==> config.mk <==
export PLATFORM = ihp-sg13g2
export DESIGN_NAME = branch_ctrl
export DESIGN_NICKNAME = d
export VERILOG_FILES = /design/src/rtl/branch_pkg.sv /design/src/rtl/branch_cmp.sv /design/src/rtl/branch_ctrl.sv
export SDC_FILE = /design/constraint.sdc
export NUM_CORES = 1
export LEC_CHECK = 0
export BUFFER_PORTS_ARGS = -buffer_cell sg13g2_buf_4
export CORE_MARGIN = 22
export CORE_UTILIZATION = 48
export DETAILED_ROUTE_END_ITERATION = 10
export GPL_TIMING_DRIVEN = 0
export HOLD_SLACK_MARGIN = 0.08
export PLACE_DENSITY = 0.75
export SETUP_SLACK_MARGIN = 0.02
export SLEW_MARGIN = 15
export SYNTH_ARGS = -nofsm -noshare
export SYNTH_HDL_FRONTEND = slang
export SYNTH_SLANG_ARGS = --single-unit
export TNS_END_PERCENT = 20
==> constraint.sdc <==
create_clock -name clk -period 4.1 [get_ports clk]
set_input_delay 0.82 -clock clk [delete_from_list [all_inputs] [get_ports clk]]
set_output_delay 0.82 -clock clk [all_outputs]
set_load 0.05 [all_outputs]
==> src/rtl/branch_pkg.sv <==
// Shared definitions for the branch resolution controller: funct3 codes,
// FSM state encoding and the flush counter width.
package branch_pkg;

  localparam logic [2:0] F3_BEQ  = 3'b000;
  localparam logic [2:0] F3_BNE  = 3'b001;
  localparam logic [2:0] F3_BLT  = 3'b100;
  localparam logic [2:0] F3_BGE  = 3'b101;
  localparam logic [2:0] F3_BLTU = 3'b110;
  localparam logic [2:0] F3_BGEU = 3'b111;

  localparam int unsigned CNT_W = 4;

  typedef enum logic [1:0] {
    S_IDLE   = 2'd0,
    S_RESULT = 2'd1,
    S_FLUSH  = 2'd2
  } state_t;

endpackage

==> src/rtl/branch_cmp.sv <==
// Combinational XLEN comparator shared by the branch datapath.
// BrUn selects unsigned ordering for BrLT.
module branch_cmp #(
  parameter int unsigned XLEN = 32
) (
  input  logic [XLEN-1:0] RS1_data,
  input  logic [XLEN-1:0] RS2_data,
  input  logic            BrUn,
  output logic            BrEq,
  output logic            BrLT
);

  // Equality and signed/unsigned less-than of the two operands
  always_comb begin
    BrEq = (RS1_data == RS2_data);
    if (BrUn) BrLT = (RS1_data < RS2_data);
    else      BrLT = ($signed(RS1_data) < $signed(RS2_data));
  end

endmodule

==> src/rtl/branch_ctrl.sv <==
// Branch resolution controller: resolves one conditional branch per
// handshake, registers direction/target, checks the fetch prediction and
// sequences a fixed-length flush on mispredict.
// Optional macro BRANCH_CTRL_STATS_EN adds branch/mispredict counters.
module branch_ctrl
  import branch_pkg::*;
#(
  parameter int unsigned XLEN         = 32,
  parameter int unsigned FLUSH_CYCLES = 2
) (
  input  logic            clk,
  input  logic            rst_n,
  input  logic            req_valid,
  output logic            req_ready,
  input  logic [2:0]      req_funct3,
  input  logic [XLEN-1:0] req_rs1,
  input  logic [XLEN-1:0] req_rs2,
  input  logic [XLEN-1:0] req_pc,
  input  logic [XLEN-1:0] req_imm,
  input  logic            req_pred_taken,
  output logic            res_valid,
  input  logic            res_ready,
  output logic            res_taken,
  output logic [XLEN-1:0] res_target,
  output logic            res_mispredict,
  output logic            res_illegal,
  output logic            res_misalign,
  output logic            flush,
  input  logic            kill
`ifdef BRANCH_CTRL_STATS_EN
  ,
  output logic [31:0]     stat_branches,
  output logic [31:0]     stat_mispredicts
`endif
);

  state_t           state;
  state_t           next_state;
  logic [CNT_W-1:0] cnt;

  logic             br_un;
  logic             br_eq;
  logic             br_lt;
  logic             taken_d;
  logic             illegal_d;
  logic [XLEN-1:0]  target_d;
  logic             accept;

  branch_cmp #(.XLEN(XLEN)) u_cmp (
    .RS1_data (req_rs1),
    .RS2_data (req_rs2),
    .BrUn     (br_un),
    .BrEq     (br_eq),
    .BrLT     (br_lt)
  );

  // funct3 decode: comparator mode, direction, legality and next PC
  always_comb begin
    br_un     = (req_funct3 == F3_BLTU) || (req_funct3 == F3_BGEU);
    illegal_d = 1'b0;
    taken_d   = 1'b0;
    case (req_funct3)
      F3_BEQ:           taken_d = br_eq;
      F3_BNE:           taken_d = !br_eq;
      F3_BLT, F3_BLTU:  taken_d = br_lt;
      F3_BGE, F3_BGEU:  taken_d = !br_lt;
      default:          illegal_d = 1'b1;
    endcase
    target_d = taken_d ? (req_pc + req_imm) : (req_pc + XLEN'(4));
  end

  // State register plus registered valid/flush flags and flush counter
  always_ff @(posedge clk or negedge rst_n) begin
    if (!rst_n) begin
      state     <= S_IDLE;
      res_valid <= 1'b0;
      flush     <= 1'b0;
      cnt       <= '0;
    end else begin
      state     <= next_state;
      res_valid <= (next_state == S_RESULT);
      flush     <= (next_state == S_FLUSH);
      if (kill)
        cnt <= '0;
      else if (state == S_RESULT && res_ready && res_mispredict)
        cnt <= CNT_W'(FLUSH_CYCLES - 1);
      else if (state == S_FLUSH && cnt != '0)
        cnt <= cnt - 1'b1;
    end
  end

  // Next-state logic; kill overrides every handshake
  always_comb begin
    next_state = state;
    if (kill) begin
      next_state = S_IDLE;
    end else begin
      case (state)
        S_IDLE:   if (req_valid) next_state = S_RESULT;
        S_RESULT: begin
          if (res_ready) begin
            if (res_mispredict)  next_state = S_FLUSH;
            else if (req_valid)  next_state = S_RESULT;
            else                 next_state = S_IDLE;
          end
        end
        S_FLUSH:  if (cnt == '0) next_state = S_IDLE;
        default:  next_state = S_IDLE;
      endcase
    end
  end

  // Request-side ready, the only combinational output
  always_comb begin
    req_ready = 1'b0;
    if (!kill) begin
      case (state)
        S_IDLE:   req_ready = 1'b1;
        S_RESULT: req_ready = res_ready && !res_mispredict;
        default:  req_ready = 1'b0;
      endcase
    end
  end

  assign accept = req_valid && req_ready;

  // Result registers, loaded on each accepted request
  always_ff @(posedge clk or negedge rst_n) begin
    if (!rst_n) begin
      res_taken      <= 1'b0;
      res_target     <= '0;
      res_mispredict <= 1'b0;
      res_illegal    <= 1'b0;
      res_misalign   <= 1'b0;
    end else if (accept) begin
      res_taken      <= taken_d;
      res_target     <= target_d;
      res_mispredict <= (taken_d != req_pred_taken);
      res_illegal    <= illegal_d;
      res_misalign   <= taken_d && (target_d[1:0] != 2'b00);
    end
  end

`ifdef BRANCH_CTRL_STATS_EN
  // Count completed result handshakes that were not killed
  always_ff @(posedge clk or negedge rst_n) begin
    if (!rst_n) begin
      stat_branches    <= '0;
      stat_mispredicts <= '0;
    end else if (res_valid && res_ready && !kill) begin
      stat_branches <= stat_branches + 32'd1;
      if (res_mispredict) stat_mispredicts <= stat_mispredicts + 32'd1;
    end
  end
`endif

endmodule

[After elaboration in Yosys (flattened, before gate mapping)]
Index checks and enable logic that the tools add are counted.
Word-level totals
  bits in registers: 44
  logic and storage cells: 60
Operators by class
  reductions and logical operators: 19
  equality and inequality tests: 11
  add/sub/neg operators: 3
  $lt $le $gt $ge: 2
  multiplexer cells: 16
Operators with widths (number)
  32-bit < comparator: 2
  32-bit by 3-bit adder with 32-bit output, second input constant: 1
  32-bit adder: 1
  32-bit equality test: 1
  32-bit two-way mux: 1
  3-bit equality test, second input constant: 4
  4-bit two-way mux: 3
  2-bit two-way mux: 5
  1-bit logical AND: 6
  2-bit case mux with 3 select lines: 1
  6-bit OR reduction: 1
  2-bit by 1-bit equality test with 1-bit output, second input constant: 2
  2-bit equality test, second input constant: 2
  4-bit logical NOT: 1
  1-bit two-way mux: 4
  1-bit case mux with 4 select lines: 1
  4-bit nonzero test: 1
  2-bit OR reduction: 2
  4-bit by 1-bit subtractor with 4-bit output, second input constant: 1
  3-bit by 1-bit equality test with 1-bit output, second input constant: 1
  1-bit logical NOT: 3
  3-bit logical NOT: 1
  3-bit nonzero test: 1
  2-bit logical NOT: 1
  4 further kinds: 4

[Depth between registers and ports, before layout]
Gate-level depths: netlist of the first run.
  word-level depth: 8
  mapped depth: 16
  gate-level depth less buffers: 13

[Cells and area by module]
Synthesis of the first run repeated with hierarchy kept, for this count alone.
Unflattened totals
  cells, all modules: 783
  area total of the unflattened synthesis: 9430.6 um^2
By module, submodules not included
  branch_ctrl: area each 7170.1 um^2, instances 1, cells an instance 552, seq. area each 2057.5 um^2
  branch_cmp: area each 2260.6 um^2, instances 1, cells an instance 231, seq. area each 0.0 um^2

[Least setup slack after synthesis of the first run]
OpenSTA, ideal clock, no wires.
  kind: input-to-reg
  start: in req_pc[2]
  end: reg res_target[31]
  stages: 15
  required time: 3977 ps
  library setup time: 123 ps
  slack: 1203 ps
  arrival: 2774 ps
  cells stage by stage: buf_16 and3_1 buf_8 and4_2 and4_1 and4_2 and3_2 and4_2 nand3_1 nor3_2 and3_2 nand4_1 xor2_1 or3_1 nand4_1
On the way
  cells in the longest elaborated chain, start to end: 2
  elaborated cells on any way between the ends: 3
  those cells by class: 2 x add/sub; 1 x mux
Ends and longest elaborated chain
  from (decl): RTL line branch_ctrl.sv:18  | input logic [XLEN-1:0] req_pc,
  32-bit by 3-bit adder with 32-bit output / 32-bit adder (equally long branches): RTL line branch_ctrl.sv:69  | target_d = taken_d ? (req_pc + req_imm) : (req_pc + XLEN'(4));
  32-bit two-way mux *: RTL line branch_ctrl.sv:69
  to (signal assigned): RTL line branch_ctrl.sv:137  | res_target <= target_d;
  to (decl): RTL line branch_ctrl.sv:24  | output logic [XLEN-1:0] res_target,
Mark *: on every way between the ends. The rest lies on a longest branch, timed or not.
A chain may end at the register's enable or synchronous reset.

[Worst setup path in the final report of the first run]
  start: in req_rs1[26]
  end: reg res_target[10]
On the way
  cells in the longest elaborated chain, start to end: 5
  elaborated cells on any way between the ends: 8
  those cells by class: 2 x order compare; 1 x eq/ne; 3 x mux; 2 x reduce/logical
Ends and longest elaborated chain
  from (decl): RTL line branch_ctrl.sv:16  | input logic [XLEN-1:0] req_rs1,
  32-bit < comparator (on tied branches): RTL line branch_cmp.sv:17, branch_cmp.sv:16
  1-bit two-way mux: RTL line branch_cmp.sv:16  | if (BrUn) BrLT = (RS1_data < RS2_data);
  1-bit logical NOT: RTL line branch_ctrl.sv:66  | F3_BGE, F3_BGEU: taken_d = !br_lt;
  1-bit case mux with 4 select lines *: RTL line branch_ctrl.sv:62  | case (req_funct3)
  32-bit two-way mux *: RTL line branch_ctrl.sv:69
Marked as above.

==> impl_results.md, run 1 <==
* Outcome: finished clean
* Footprint of the multi-input gates at 6850 µm²
* Worst Hold Path EP: cnt[3]$_DFFE_PN0P_
* Clock skew at 2.36 ps
* Total gr overflow at 0
* Die height at 188 µm
* Commonest non-fill, non-tap cell in the layout: buf_4
* WP buf/inv at 4
* Crit path kind: in -> reg
* Worst path cell trace: buf_1 -> xor2_1 -> or4_1 -> nor4_1 -> and2_1 -> and4_1 -> nand4_1 -> xnor2_1 -> or3_1 -> nand4_1 -> buf_4 -> buf_2 -> buf_1 -> mux2_2 -> xnor2_1 -> o21ai_1
* Die Area at 35,500 µm²
* Setup crit end kind: flip-flop
* YS warnings at 1
* Max-fanout violation count at 0
* Post_cts resized at 0
* Worst-path clk slew at 30 ps
* Synthesized instance count at 801
* Global-route wire length before repair at 37.3 mm
* DP Cell Count at 957
* Design area at 12,400 µm²
* Syn_nets at 938
* # fillers at 1,207
* Slowest stage delay, CP at 270 ps
* # hold bufs at CTS at 0
* Distinct cell type count of the synthesized netlist at 37
* Die Wd at 188 µm
* Mapped Area at 10,000 µm²
* Via/cell ratio at 5.93
* Most frequent cells in the layout: buf_4 (148), nand2_1 (81), o21ai_1 (78)
* RSZ-0062 raised after global routing: false
* Final worst path period share at 0.773
* CP arrival at 3210 ps
* GP Congestion at 0.561
* Skew-Pair Late Insertion Delay at 170 ps
* R2R depth at 10
* Maximum fanout along the worst path at 8
* Syn avg cell area at 12.5 µm²
* DRC Markers at 0
* Final Non-Filler Cells at 972
* Share of post-route cells with drive strength above 1 at 0.207
* Final Util at 0.598
* Final worst path period need at 3170 ps
* Worst Hold Launch: cnt[3]$_DFFE_PN0P_
* Required time worst endpoint at 4140 ps
* Via count at 5,766
* # Taps at 0
* Critical Path Source Type: primary input
* Slew Viols, Final at 0
* Final number of hold-violating endpoints at 0
* Htree depth at 3
* Initial core utilization at 0.484
* Post-synthesis register bit count at 42
* Largest net degree at the start of global routing at 9
* Worst hold path class: reg -> reg
* Hold path cells at 2
* Area Growth Syn to Fin at 23.7%
* Antenna viol nets, final at 0
* Leak at 596 nW
* Drt pass-1 iters at 4
* Detailed Route WL at 24.0 mm
* Core area at 20,700 µm²
* Highest-delay cell along the critical path: buf_1
* Worst R2R Start: res_mispredict$_DFFE_PN0P_
* Seq/Total Area, Yosys at 0.206
* Setup violators final at 0
* R2r setup slk at 2620 ps
* Relative slew slack at 0.854
* Total GRT Usage at 0.0898
* Initial antenna violation count at 0
* Worst path top cell family by delay: simple AND/OR/NAND/NOR gates
* CTS tree: done
* CTS Buf Count at 9
* Placement Cell Area at 12,100 µm²
* Final HPWL DP at 21.0 mm
* Fin nets at 1,105
* Worst Tran Pin Value at 367 ps
* Post-CTS setup buffers at 0
* Cell Pwr Density at 136 nW/µm²
* # IOs at 176
* Vias in the first global route at 5,800
* Root Buffer: buf_8
* Final setup TNS at 0 ps
* VDD IR max at 5230 µV
* Iteration-0 DRC Markers at 263
* F_max at 316 MHz
* Routed wire length per instance at 24.7 µm
* Register Area at 2060 µm²
* Worst r2r dst: res_illegal$_DFFE_PN0P_
* CTS Buffer Depth at 2
* Synth Flop Type: dfrbpq_1
* # diodes at 0
* Row count at 38
* Total of max-cap violations at 0
* CTS Sinks at 42
* IO buf count at 137
## registers in the layout, summed over array words and instances (netlist names)
register        flops
res_mispredict      1
res_taken           1
cnt                 4
flush               1
res_misalign        1
res_target         32
res_illegal         1
state               1
## area by class of cell
cell class | count | area share
Multi-Input combinational cell | 657 | 0.554
Timing Repair Buffer | 156 | 0.172
Clock inverter | 6 | 0.00264
Inverter | 47 | 0.0207
Buffer | 55 | 0.0677
Sequential cell | 42 | 0.166
Clock buffer | 9 | 0.0172
## worst max path at each step
| stage | endpoint | cells past startpoint | slack, ps | from |
|---|---|---|---|---|
| 6_report | res_target[10]$_DFFE_PN0P_ | 16 | 930 | req_rs1[26] |
| 4_1_cts | res_target[10]$_DFFE_PN0P_ | 16 | 880 | req_rs1[26] |
| 3_5_place_dp | res_target[10]$_DFFE_PN0P_ | 16 | 680 | req_rs1[26] |
| 3_3_place_gp | res_target[20]$_DFFE_PN0P_ | 15 | 970 | req_rs1[26] |
| 5_1_grt | res_target[5]$_DFFE_PN0P_ | 16 | 710 | req_rs1[26] |
| 2_1_floorplan | res_target[31]$_DFFE_PN0P_ | 15 | 1200 | req_pc[2] |
## synth_stat cells (11+ instances only)
| master | number | share of area |
|---|---|---|
| nand3_1 | 34 | 0.031 |
| a21o_1 | 12 | 0.015 |
| and2_1 | 19 | 0.017 |
| inv_1 | 47 | 0.026 |
| a22oi_1 | 14 | 0.015 |
| nor2b_1 | 28 | 0.025 |
| nor4_1 | 11 | 0.012 |
| buf_8 | 16 | 0.038 |
| a221oi_1 | 14 | 0.020 |
| buf_4 | 11 | 0.016 |
| nor3_1 | 34 | 0.031 |
| mux2_1 | 17 | 0.031 |
| o21ai_1 | 78 | 0.071 |
| xor2_1 | 37 | 0.054 |
| nand4_1 | 25 | 0.027 |
| buf_1 | 17 | 0.012 |
| nand2_1 | 81 | 0.059 |
| nor2_1 | 58 | 0.042 |
| dfrbpq_1 | 42 | 0.21 |
| nand2b_1 | 32 | 0.029 |
| a21oi_1 | 43 | 0.039 |
| xnor2_1 | 62 | 0.090 |
| or2_1 | 15 | 0.014 |
## cell families (layout without fill, tap and decap cells)
group,Yosys count,in the layout,synth area share
xor+xnor,99,99,0.144
mux,25,25,0.0468
flops,42,42,0.206
compound gates,161,161,0.160
simple gates,372,372,0.334
buf+inv,102,273,0.109
## where the power goes
group / total (mW) / internal [mW] / switching (mW)
registers: 0.700 / 0.667 / 0.0330
clock network: 0.277 / 0.166 / 0.111
logic: 0.700 / 0.310 / 0.390
total: 1.68 / 1.14 / 0.534
## through the flow
stage / total power, mW / worst slack [ps] / hold slack, ps
3_3_place_gp: 1.39 / 969 / 266
4_1_cts: 1.69 / 880 / 280
2_1_floorplan: 1.15 / 1200 / 255
6_report: 1.68 / 932 / 279
5_1_grt: 1.77 / 714 / 306
3_5_place_dp: 1.41 / 676 / 272
## worst reg2reg max path: stages, from the launching register on
cell and delay [ps]:
dfrbpq_1 220, o21ai_1 80, and2_1 110, nand2_1 50, buf_4 110, buf_4 100, buf_1 160, buf_1 160
buf_1 210, nand2_1 90, o21ai_1 50
## layer usage
layer / part of all wire / wire [µm] / GRT usage
Metal5: 0 / 0 / 0
Metal2: 0.53 / 12800 / 0.223
Metal3: 0.44 / 10600 / 0.142
Metal4: 0.028 / 670 / 0.00415
Power figures use the tool's default switching activity.
==> inputs of run 2 (changes only) <==
--- a/config.mk
+++ b/config.mk
@@ -5,13 +5,14 @@
 export SDC_FILE = /design/constraint.sdc
 export NUM_CORES = 1
 export LEC_CHECK = 0
+export ABC_AREA = 1
 export BUFFER_PORTS_ARGS = -buffer_cell sg13g2_buf_4
 export CORE_MARGIN = 22
 export CORE_UTILIZATION = 48
 export DETAILED_ROUTE_END_ITERATION = 10
 export GPL_TIMING_DRIVEN = 0
 export HOLD_SLACK_MARGIN = 0.08
-export PLACE_DENSITY = 0.75
+export PLACE_DENSITY = 0.77
 export SETUP_SLACK_MARGIN = 0.02
 export SLEW_MARGIN = 15
 export SYNTH_ARGS = -nofsm -noshare
==> constraint.sdc (replaced) <==
create_clock -name clk -period 3.2 [get_ports clk]
set_input_delay 0.64 -clock clk [delete_from_list [all_inputs] [get_ports clk]]
set_output_delay 0.64 -clock clk [all_outputs]
set_load 0.05 [all_outputs]
==> impl_results.md, run 2 <==
* CP startpoint: req_imm[1]
* Global-route wire length before repair at 44.0 mm (+18%)
* Total gr overflow at 0 (unchanged)
* Most frequent cells in the layout: buf_1 (198), buf_4 (181), inv_1 (169)
* Critical Path Source Type: primary input
* Commonest non-fill, non-tap cell in the layout: buf_1
* Final worst path period share at 1.10
* RSZ-0062 raised after global routing: true
* # diodes at 0 (unchanged)
* Die height at 176 µm (-6.6%)
* Worst Hold Launch: cnt[3]$_DFFE_PN0P_
* Worst hold path class: reg -> reg
* Worst-path clk slew at 50 ps (+20 ps)
* Design area at 12,800 µm² (+3.8%)
* DRC Markers at 0 (unchanged)
* CP arrival at 3620 ps (+410 ps)
* Largest net degree at the start of global routing at 9 (unchanged)
* Setup crit end kind: flip-flop
* CTS Buf Count at 9 (unchanged)
* Mapped Area at 8350 µm² (-17%)
* R2r setup slk at 1470 ps (-1150 ps)
* Total of max-cap violations at 0 (unchanged)
* Worst Tran Pin Value at 263 ps (-104 ps)
* Syn avg cell area at 10.2 µm² (-18%)
* Worst Hold Path EP: cnt[3]$_DFFE_PN0P_
* Post-synthesis register bit count at 42 (unchanged)
* Final worst path period need at 3510 ps
* Drt pass-1 iters at 5 (+1)
* Routed wire length per instance at 23.2 µm (-6.3%)
* Row count at 34 (-11%)
* Required time worst endpoint at 3310 ps (-830 ps)
* YS warnings at 1 (unchanged)
* Setup slack after layout at -310 ps (-1240 ps)
* Via count at 6,773 (+17%)
* CTS Sinks at 42 (unchanged)
* Detailed Route WL at 28.2 mm (+17%)
* Setup violators final at 11 (+11)
* Share of the synthesized area in the top cell type at 0.247 (+0.0409)
* Relative slew slack at 0.895 (+0.0414)
* Max-fanout violation count at 0 (unchanged)
* Antenna viol nets, final at 0 (unchanged)
* VDD IR max at 3270 µV (-38%)
* Worst R2R Start: flush$_DFF_PN0_
* Syn_nets at 952 (+1.5%)
* Final number of hold-violating endpoints at 0 (unchanged)
* Maximum fanout along the worst path at 3 (-5)
* Outcome: complete, but fails checks
* Synthesized instance count at 815 (+1.7%)
* Die Area at 30,900 µm² (-13%)
* Final HPWL DP at 19.5 mm (-7.3%)
* Commonest cells in the netlist: nand2_1 (173), inv_1 (166), a21oi_1 (71)
* Die Wd at 176 µm (-6.6%)
* Max FFs per register at 32 (unchanged)
* Hold path cells at 2 (unchanged)
* Switching part of the total at 0.344 (+0.0252)
* Area contributors post-synth: dfrbpq_1 (25%), nand2_1 (15%), inv_1 (11%), a21oi_1 (7.7%), nand3_1 (7.0%)
* CTS tree: done
* Placement Cell Area at 11,000 µm² (-8.9%)
* Slowest stage delay, CP at 130 ps (-140 ps)
* IO buf count at 175 (+28%)
* Register Area at 2060 µm² (unchanged)
* Failing checks: setup timing
* # hold bufs at CTS at 0 (unchanged)
* F_max at 285 MHz
* Biggest regs: res_target: 32 flops, cnt: 4 flops
* Initial antenna violation count at 0 (unchanged)
* R2R depth at 10 (unchanged)
* Skew-Pair Late Insertion Delay at 240 ps (+70 ps)
* Vias in the first global route at 6,716 (+16%)
* Area Growth Syn to Fin at 53.9%
* Clk network pwr share at 0.122 (-0.043)
* # IOs at 176 (unchanged)
* Seq/Total Area, Yosys at 0.247 (+0.0409)
* # Taps at 0 (unchanged)
* Leak at 344 nW (-42%)
* CP dominant cell by count: nand2_2
* Root Buffer: buf_4
* DP Cell Count at 1,012 (+5.7%)
* Highest-delay cell along the critical path: nand3_1
* Via/cell ratio at 5.56 (-6.3%)
* Footprint of the multi-input gates at 5340 µm² (-22%)
* Comb pwr share at 0.445 (+0.027)
* Slew Viols, Final at 0 (unchanged)
* Int Pwr at 1.32 mW (+16%)
* Count leader, synth: nand2_1
* Distinct cell type count of the synthesized netlist at 26 (-30%)
* Largest register by flop count: res_target
* # fillers at 827 (-31%)
* Pwr Total at 2.02 mW (+20%)
* Part of the power in registers at 0.434 (+0.017)
* Total GRT Usage at 0.126 (+0.0357)
* Iteration-0 DRC Markers at 392 (+49%)
* Cell Pwr Density at 157 nW/µm² (+16%)
* Yosys top cell by area: dfrbpq_1
* Worst r2r dst: res_target[11]$_DFFE_PN0P_
* Final Non-Filler Cells at 1,218 (+25%)
* Initial core utilization at 0.494 (+0.0101)
* Fin nets at 1,351 (+22%)
* GP Congestion at 0.594 (+5.9%)
* Clock skew at 19.3 ps (+17.0 ps)
* Share of post-route cells with drive strength above 1 at 0.238 (+0.0313)
* CTS Buffer Depth at 2 (unchanged)
* Synth Flop Type: dfrbpq_1
* Core area at 16,900 µm² (-18%)
* Crit path kind: in -> reg
* P_sw at 0.693 mW (+30%)
* Htree depth at 3 (unchanged)
==> run 2: cell count changes in the layout (fill, tap and decap cells not counted), sizes merged, moves of 18 or more <==
cell / delta
buf: +191
inv: +131
nand2: +99
xnor2: -48
o21ai: -41
nand3: +30
a21oi: +29
xor2: -28
nor3: -27
mux2: -25
nand4: -22
nor2: +21
nor2b: -20
a22oi: +18
==> run 2: layout make-up <==
type / instances / share of cell area
multi-input combinational: 582 / 0.415
timing repair buffer: 388 / 0.327
sequential: 42 / 0.160
inverter: 178 / 0.0775
clock buffer: 9 / 0.0102
buffer: 13 / 0.00748
clock inverter: 6 / 0.00254
==> run 2: through the flow <==
step                hold slack [ps]   util  setup TNS, ps  worst slack [ps]
CTS                             292  0.753              0              9.90
floorplan                       256      -              0               112
global placement                266  0.644           -960              -310
finish                          290  0.760          -1460              -310
detailed placement              279  0.654          -1260              -351
global route                    311  0.760          -4090              -506
==> run 2: worst max path at each step <==
stage | end | slack [ps]
6_report | res_target[23]$_DFFE_PN0P_ | -310
5_1_grt | res_target[23]$_DFFE_PN0P_ | -510
4_1_cts | res_target[31]$_DFFE_PN0P_ | 10
3_5_place_dp | res_target[31]$_DFFE_PN0P_ | -350
3_3_place_gp | res_target[30]$_DFFE_PN0P_ | -310
2_1_floorplan | res_target[31]$_DFFE_PN0P_ | 110
==> run 2: routing by layer <==
metal | track usage | share of wire | wire, µm | vias to the layer above
Metal5 | 0 | 0.00043 | 12 | -
Metal4 | 0.0406 | 0.12 | 3460 | 6
Metal3 | 0.178 | 0.40 | 11400 | 430
Metal2 | 0.304 | 0.47 | 13300 | 2940
Metal1 | - | - | - | 3397
==> run 2: power groups by stage <==
| stage | Combinational [mW] | Clock (mW) | Sequential (mW) |
|---|---|---|---|
| after detailed placement | 0.768 | 0 | 0.879 |
| after CTS | 0.840 | 0.242 | 0.871 |
| after global placement | 0.752 | 0 | 0.878 |
| after global routing | 0.966 | 0.266 | 0.882 |
| after floorplan | 0.269 | 0 | 1.04 |
| final | 0.897 | 0.245 | 0.875 |
==> run 2: critical path: cells and delay by family <==
family	cells	cell delay [ps]
AOI/OAI and AO/OA	3	260
buffers and inverters	13	1010
and+or+nand+nor	23	1710
==> run 2: cell families after synthesis <==
family	count (synthesis)	synth area share
DFF	42	0.247
AOI/OAI and AO/OA	157	0.185
xor gates and xnor gates	23	0.0400
buffers and inverters	191	0.130
and+or+nand+nor	402	0.398
==> run 2: repair_timing <==
item,CTS,global route
setup endpoints to repair,3,23
setup buffers,203,41
gates resized for setup,13,57
endpoints found under the hold margin,0,0
cloned,0,0
pin swaps,24,43
==> inputs of run 3 (changes only) <==
--- a/config.mk
+++ b/config.mk
@@ -12,8 +12,9 @@
 export DETAILED_ROUTE_END_ITERATION = 10
 export GPL_TIMING_DRIVEN = 0
 export HOLD_SLACK_MARGIN = 0.08
-export PLACE_DENSITY = 0.77
+export PLACE_DENSITY_LB_ADDON = 0.2
 export SETUP_SLACK_MARGIN = 0.02
+export SKIP_LAST_GASP = 1
 export SLEW_MARGIN = 15
 export SYNTH_ARGS = -nofsm -noshare
 export SYNTH_HDL_FRONTEND = slang
==> impl_results.md, run 3 (same netlist as run 2, synthesis figures left out) <==
* Outcome: complete, but fails checks
* Failing checks: setup timing
* Register Area at 2060 µm² (unchanged)
* GP Congestion at 0.571 (-3.9%)
* Place WS at -315 ps (+36.0 ps)
* VDD IR max at 5330 µV (+63%)
* Die Wd at 176 µm (unchanged)
* Final worst path period share at 1.05 (-0.0507)
* Area Growth Syn to Fin at 47.9%
* Relative slew slack at 0.893 (-0.00183)
* Detailed Route WL at 25.3 mm (-10%)
* Clock skew at 3.83 ps (-15.5 ps)
* Die height at 176 µm (unchanged)
* # IOs at 176 (unchanged)
* # hold bufs at CTS at 0 (unchanged)
* Highest-delay cell along the critical path: nand3_1
* DP Cell Count at 1,011 (-0.099%)
* Final Util at 0.730 (-0.0298)
* Metal3 Usage GRT at 0.153 (-0.0245)
* Grt peak-use layer: Metal2
* RSZ-0062 raised after global routing: true
* Setup slack after layout at -148 ps (+162 ps)
* CTS Buf Count at 9 (unchanged)
* Leak at 370 nW (+7.7%)
* Core area at 16,900 µm² (unchanged)
* Antenna viol nets, final at 0 (unchanged)
* Commonest non-fill, non-tap cell in the layout: buf_4
* Share of post-route cells with drive strength above 1 at 0.231 (-0.00699)
* Root Buffer: buf_4
* Initial antenna violation count at 0 (unchanged)
* Total GRT Usage at 0.0980 (-0.0276)
* Hold path cells at 2 (unchanged)
* Slowest stage delay, CP at 110 ps (-20 ps)
* Max-fanout violation count at 0 (unchanged)
* Metal2 usage at 0.250 (-0.0540)
* Global-route wire length before repair at 34.9 mm (-21%)
* Metal4 usage at 0 (-0.0406)
* Die Area at 30,900 µm² (unchanged)
* Worst Tran Pin Value at 268 ps (+4.58 ps)
* Total gr overflow at 0 (unchanged)
* # diodes at 0 (unchanged)
* Iteration-0 DRC Markers at 354 (-9.7%)
* Max FFs per register at 32 (unchanged)
* Drt pass-1 iters at 4 (-1)
* Final Non-Filler Cells at 1,151 (-5.5%)
* # fillers at 863 (+4.4%)
* CTS Buffer Depth at 2 (unchanged)
* Vias in the first global route at 5,616 (-16%)
* Critical Path Source Type: primary input
* Cell Pwr Density at 158 nW/µm² (+0.67%)
* CTS Sinks at 42 (unchanged)
* Skew-Pair Late Insertion Delay at 230 ps (about the same)
* DRC Markers at 0 (unchanged)
* Setup violators final at 4 (-7)
* CP arrival at 3460 ps (-160 ps)
* Final number of hold-violating endpoints at 0 (unchanged)
* Footprint of the multi-input gates at 5320 µm² (-0.37%)
* Biggest regs: res_target: 32 flops, cnt: 4 flops
* Crit path kind: in -> reg
* # Taps at 0 (unchanged)
* Routed wire length per instance at 22.0 µm (-5.1%)
* Worst-path clk slew at 50 ps (about the same)
* Largest net degree at the start of global routing at 9 (unchanged)
* Final HPWL DP at 19.0 mm (-2.5%)
* Htree depth at 3 (unchanged)
* F_max at 299 MHz (+4.8%)
* Via/cell ratio at 5.40 (-2.9%)
* R2R depth at 10 (unchanged)
* Slew Viols, Final at 0 (unchanged)
* CTS tree: done
* Initial core utilization at 0.494 (unchanged)
* Most frequent cells in the layout: buf_4 (178), inv_1 (166), buf_1 (154)
* Fin nets at 1,284 (-5.0%)
* Worst hold path class: reg -> reg
* Largest register by flop count: res_target
* Final hold slack at 297 ps (+6.28 ps)
* Maximum fanout along the worst path at 3 (unchanged)
* Setup crit end kind: flip-flop
* CP dominant cell by count: buf_1
* Via count at 6,215 (-8.2%)
* IO buf count at 175 (unchanged)
* Row count at 34 (unchanged)
* Required time worst endpoint at 3310 ps (about the same)
* Total of max-cap violations at 0 (unchanged)
* Final worst path period need at 3350 ps (-162 ps)
run 3: stage by stage:
stage	instance area, µm²	TNS (ps)	power [mW]
after global placement	10900	-736	1.63
after floorplan	8350	0	1.31
after global routing	12300	-2710	2.05
after detailed placement	11000	-1070	1.65
after CTS	11300	0	1.89
final	12300	-433	1.95
run 3: power by group:
part	switching (mW)	total, mW	internal (mW)
clock	0.128	0.237	0.109
combinational	0.488	0.842	0.354
sequential	0.0382	0.871	0.833
run 3: routing by layer:
metal	up-vias	wire (µm)
Metal3	261	10300
Metal2	2689	12800
Metal4	6	2180
Metal1	3259	-
Metal5	-	56
run 3: path summary, 6_finish.rpt:
path	start	endpoint	slack, ps
setup / recovery	req_pc[0]	res_target[8]$_DFFE_PN0P_	-150
hold / removal	res_illegal$_DFFE_PN0P_	res_illegal$_DFFE_PN0P_	300
setup reg to reg	flush$_DFF_PN0_	res_target[25]$_DFFE_PN0P_	1530
hold reg to reg	res_illegal$_DFFE_PN0P_	res_illegal$_DFFE_PN0P_	300
max in group asynchronous	rst_n	flush$_DFF_PN0_	2010
min in group asynchronous	rst_n	res_target[21]$_DFFE_PN0P_	760
run 3: final cells by class:
type	count	area share
multi-input combinational	582	0.431
timing repair buffer	321	0.300
sequential	42	0.167
inverter	178	0.0814
clock buffer	9	0.0106
buffer	13	0.00779
clock inverter	6	0.00265
run 3: worst max-delay path, delay by kind of cell:
kind,cells,cell delay (ps)
buffers and inverters,27,1780
AND/OR/NAND/NOR,9,660
AO/OA/AOI/OAI,4,360
run 3: timing repair:
item,CTS,global route
setup buffers,12,117
setup endpoints to repair,2,25
hold endpoints to repair,0,0
resized for setup,0,49
gates cloned,0,0
pin swaps,13,52
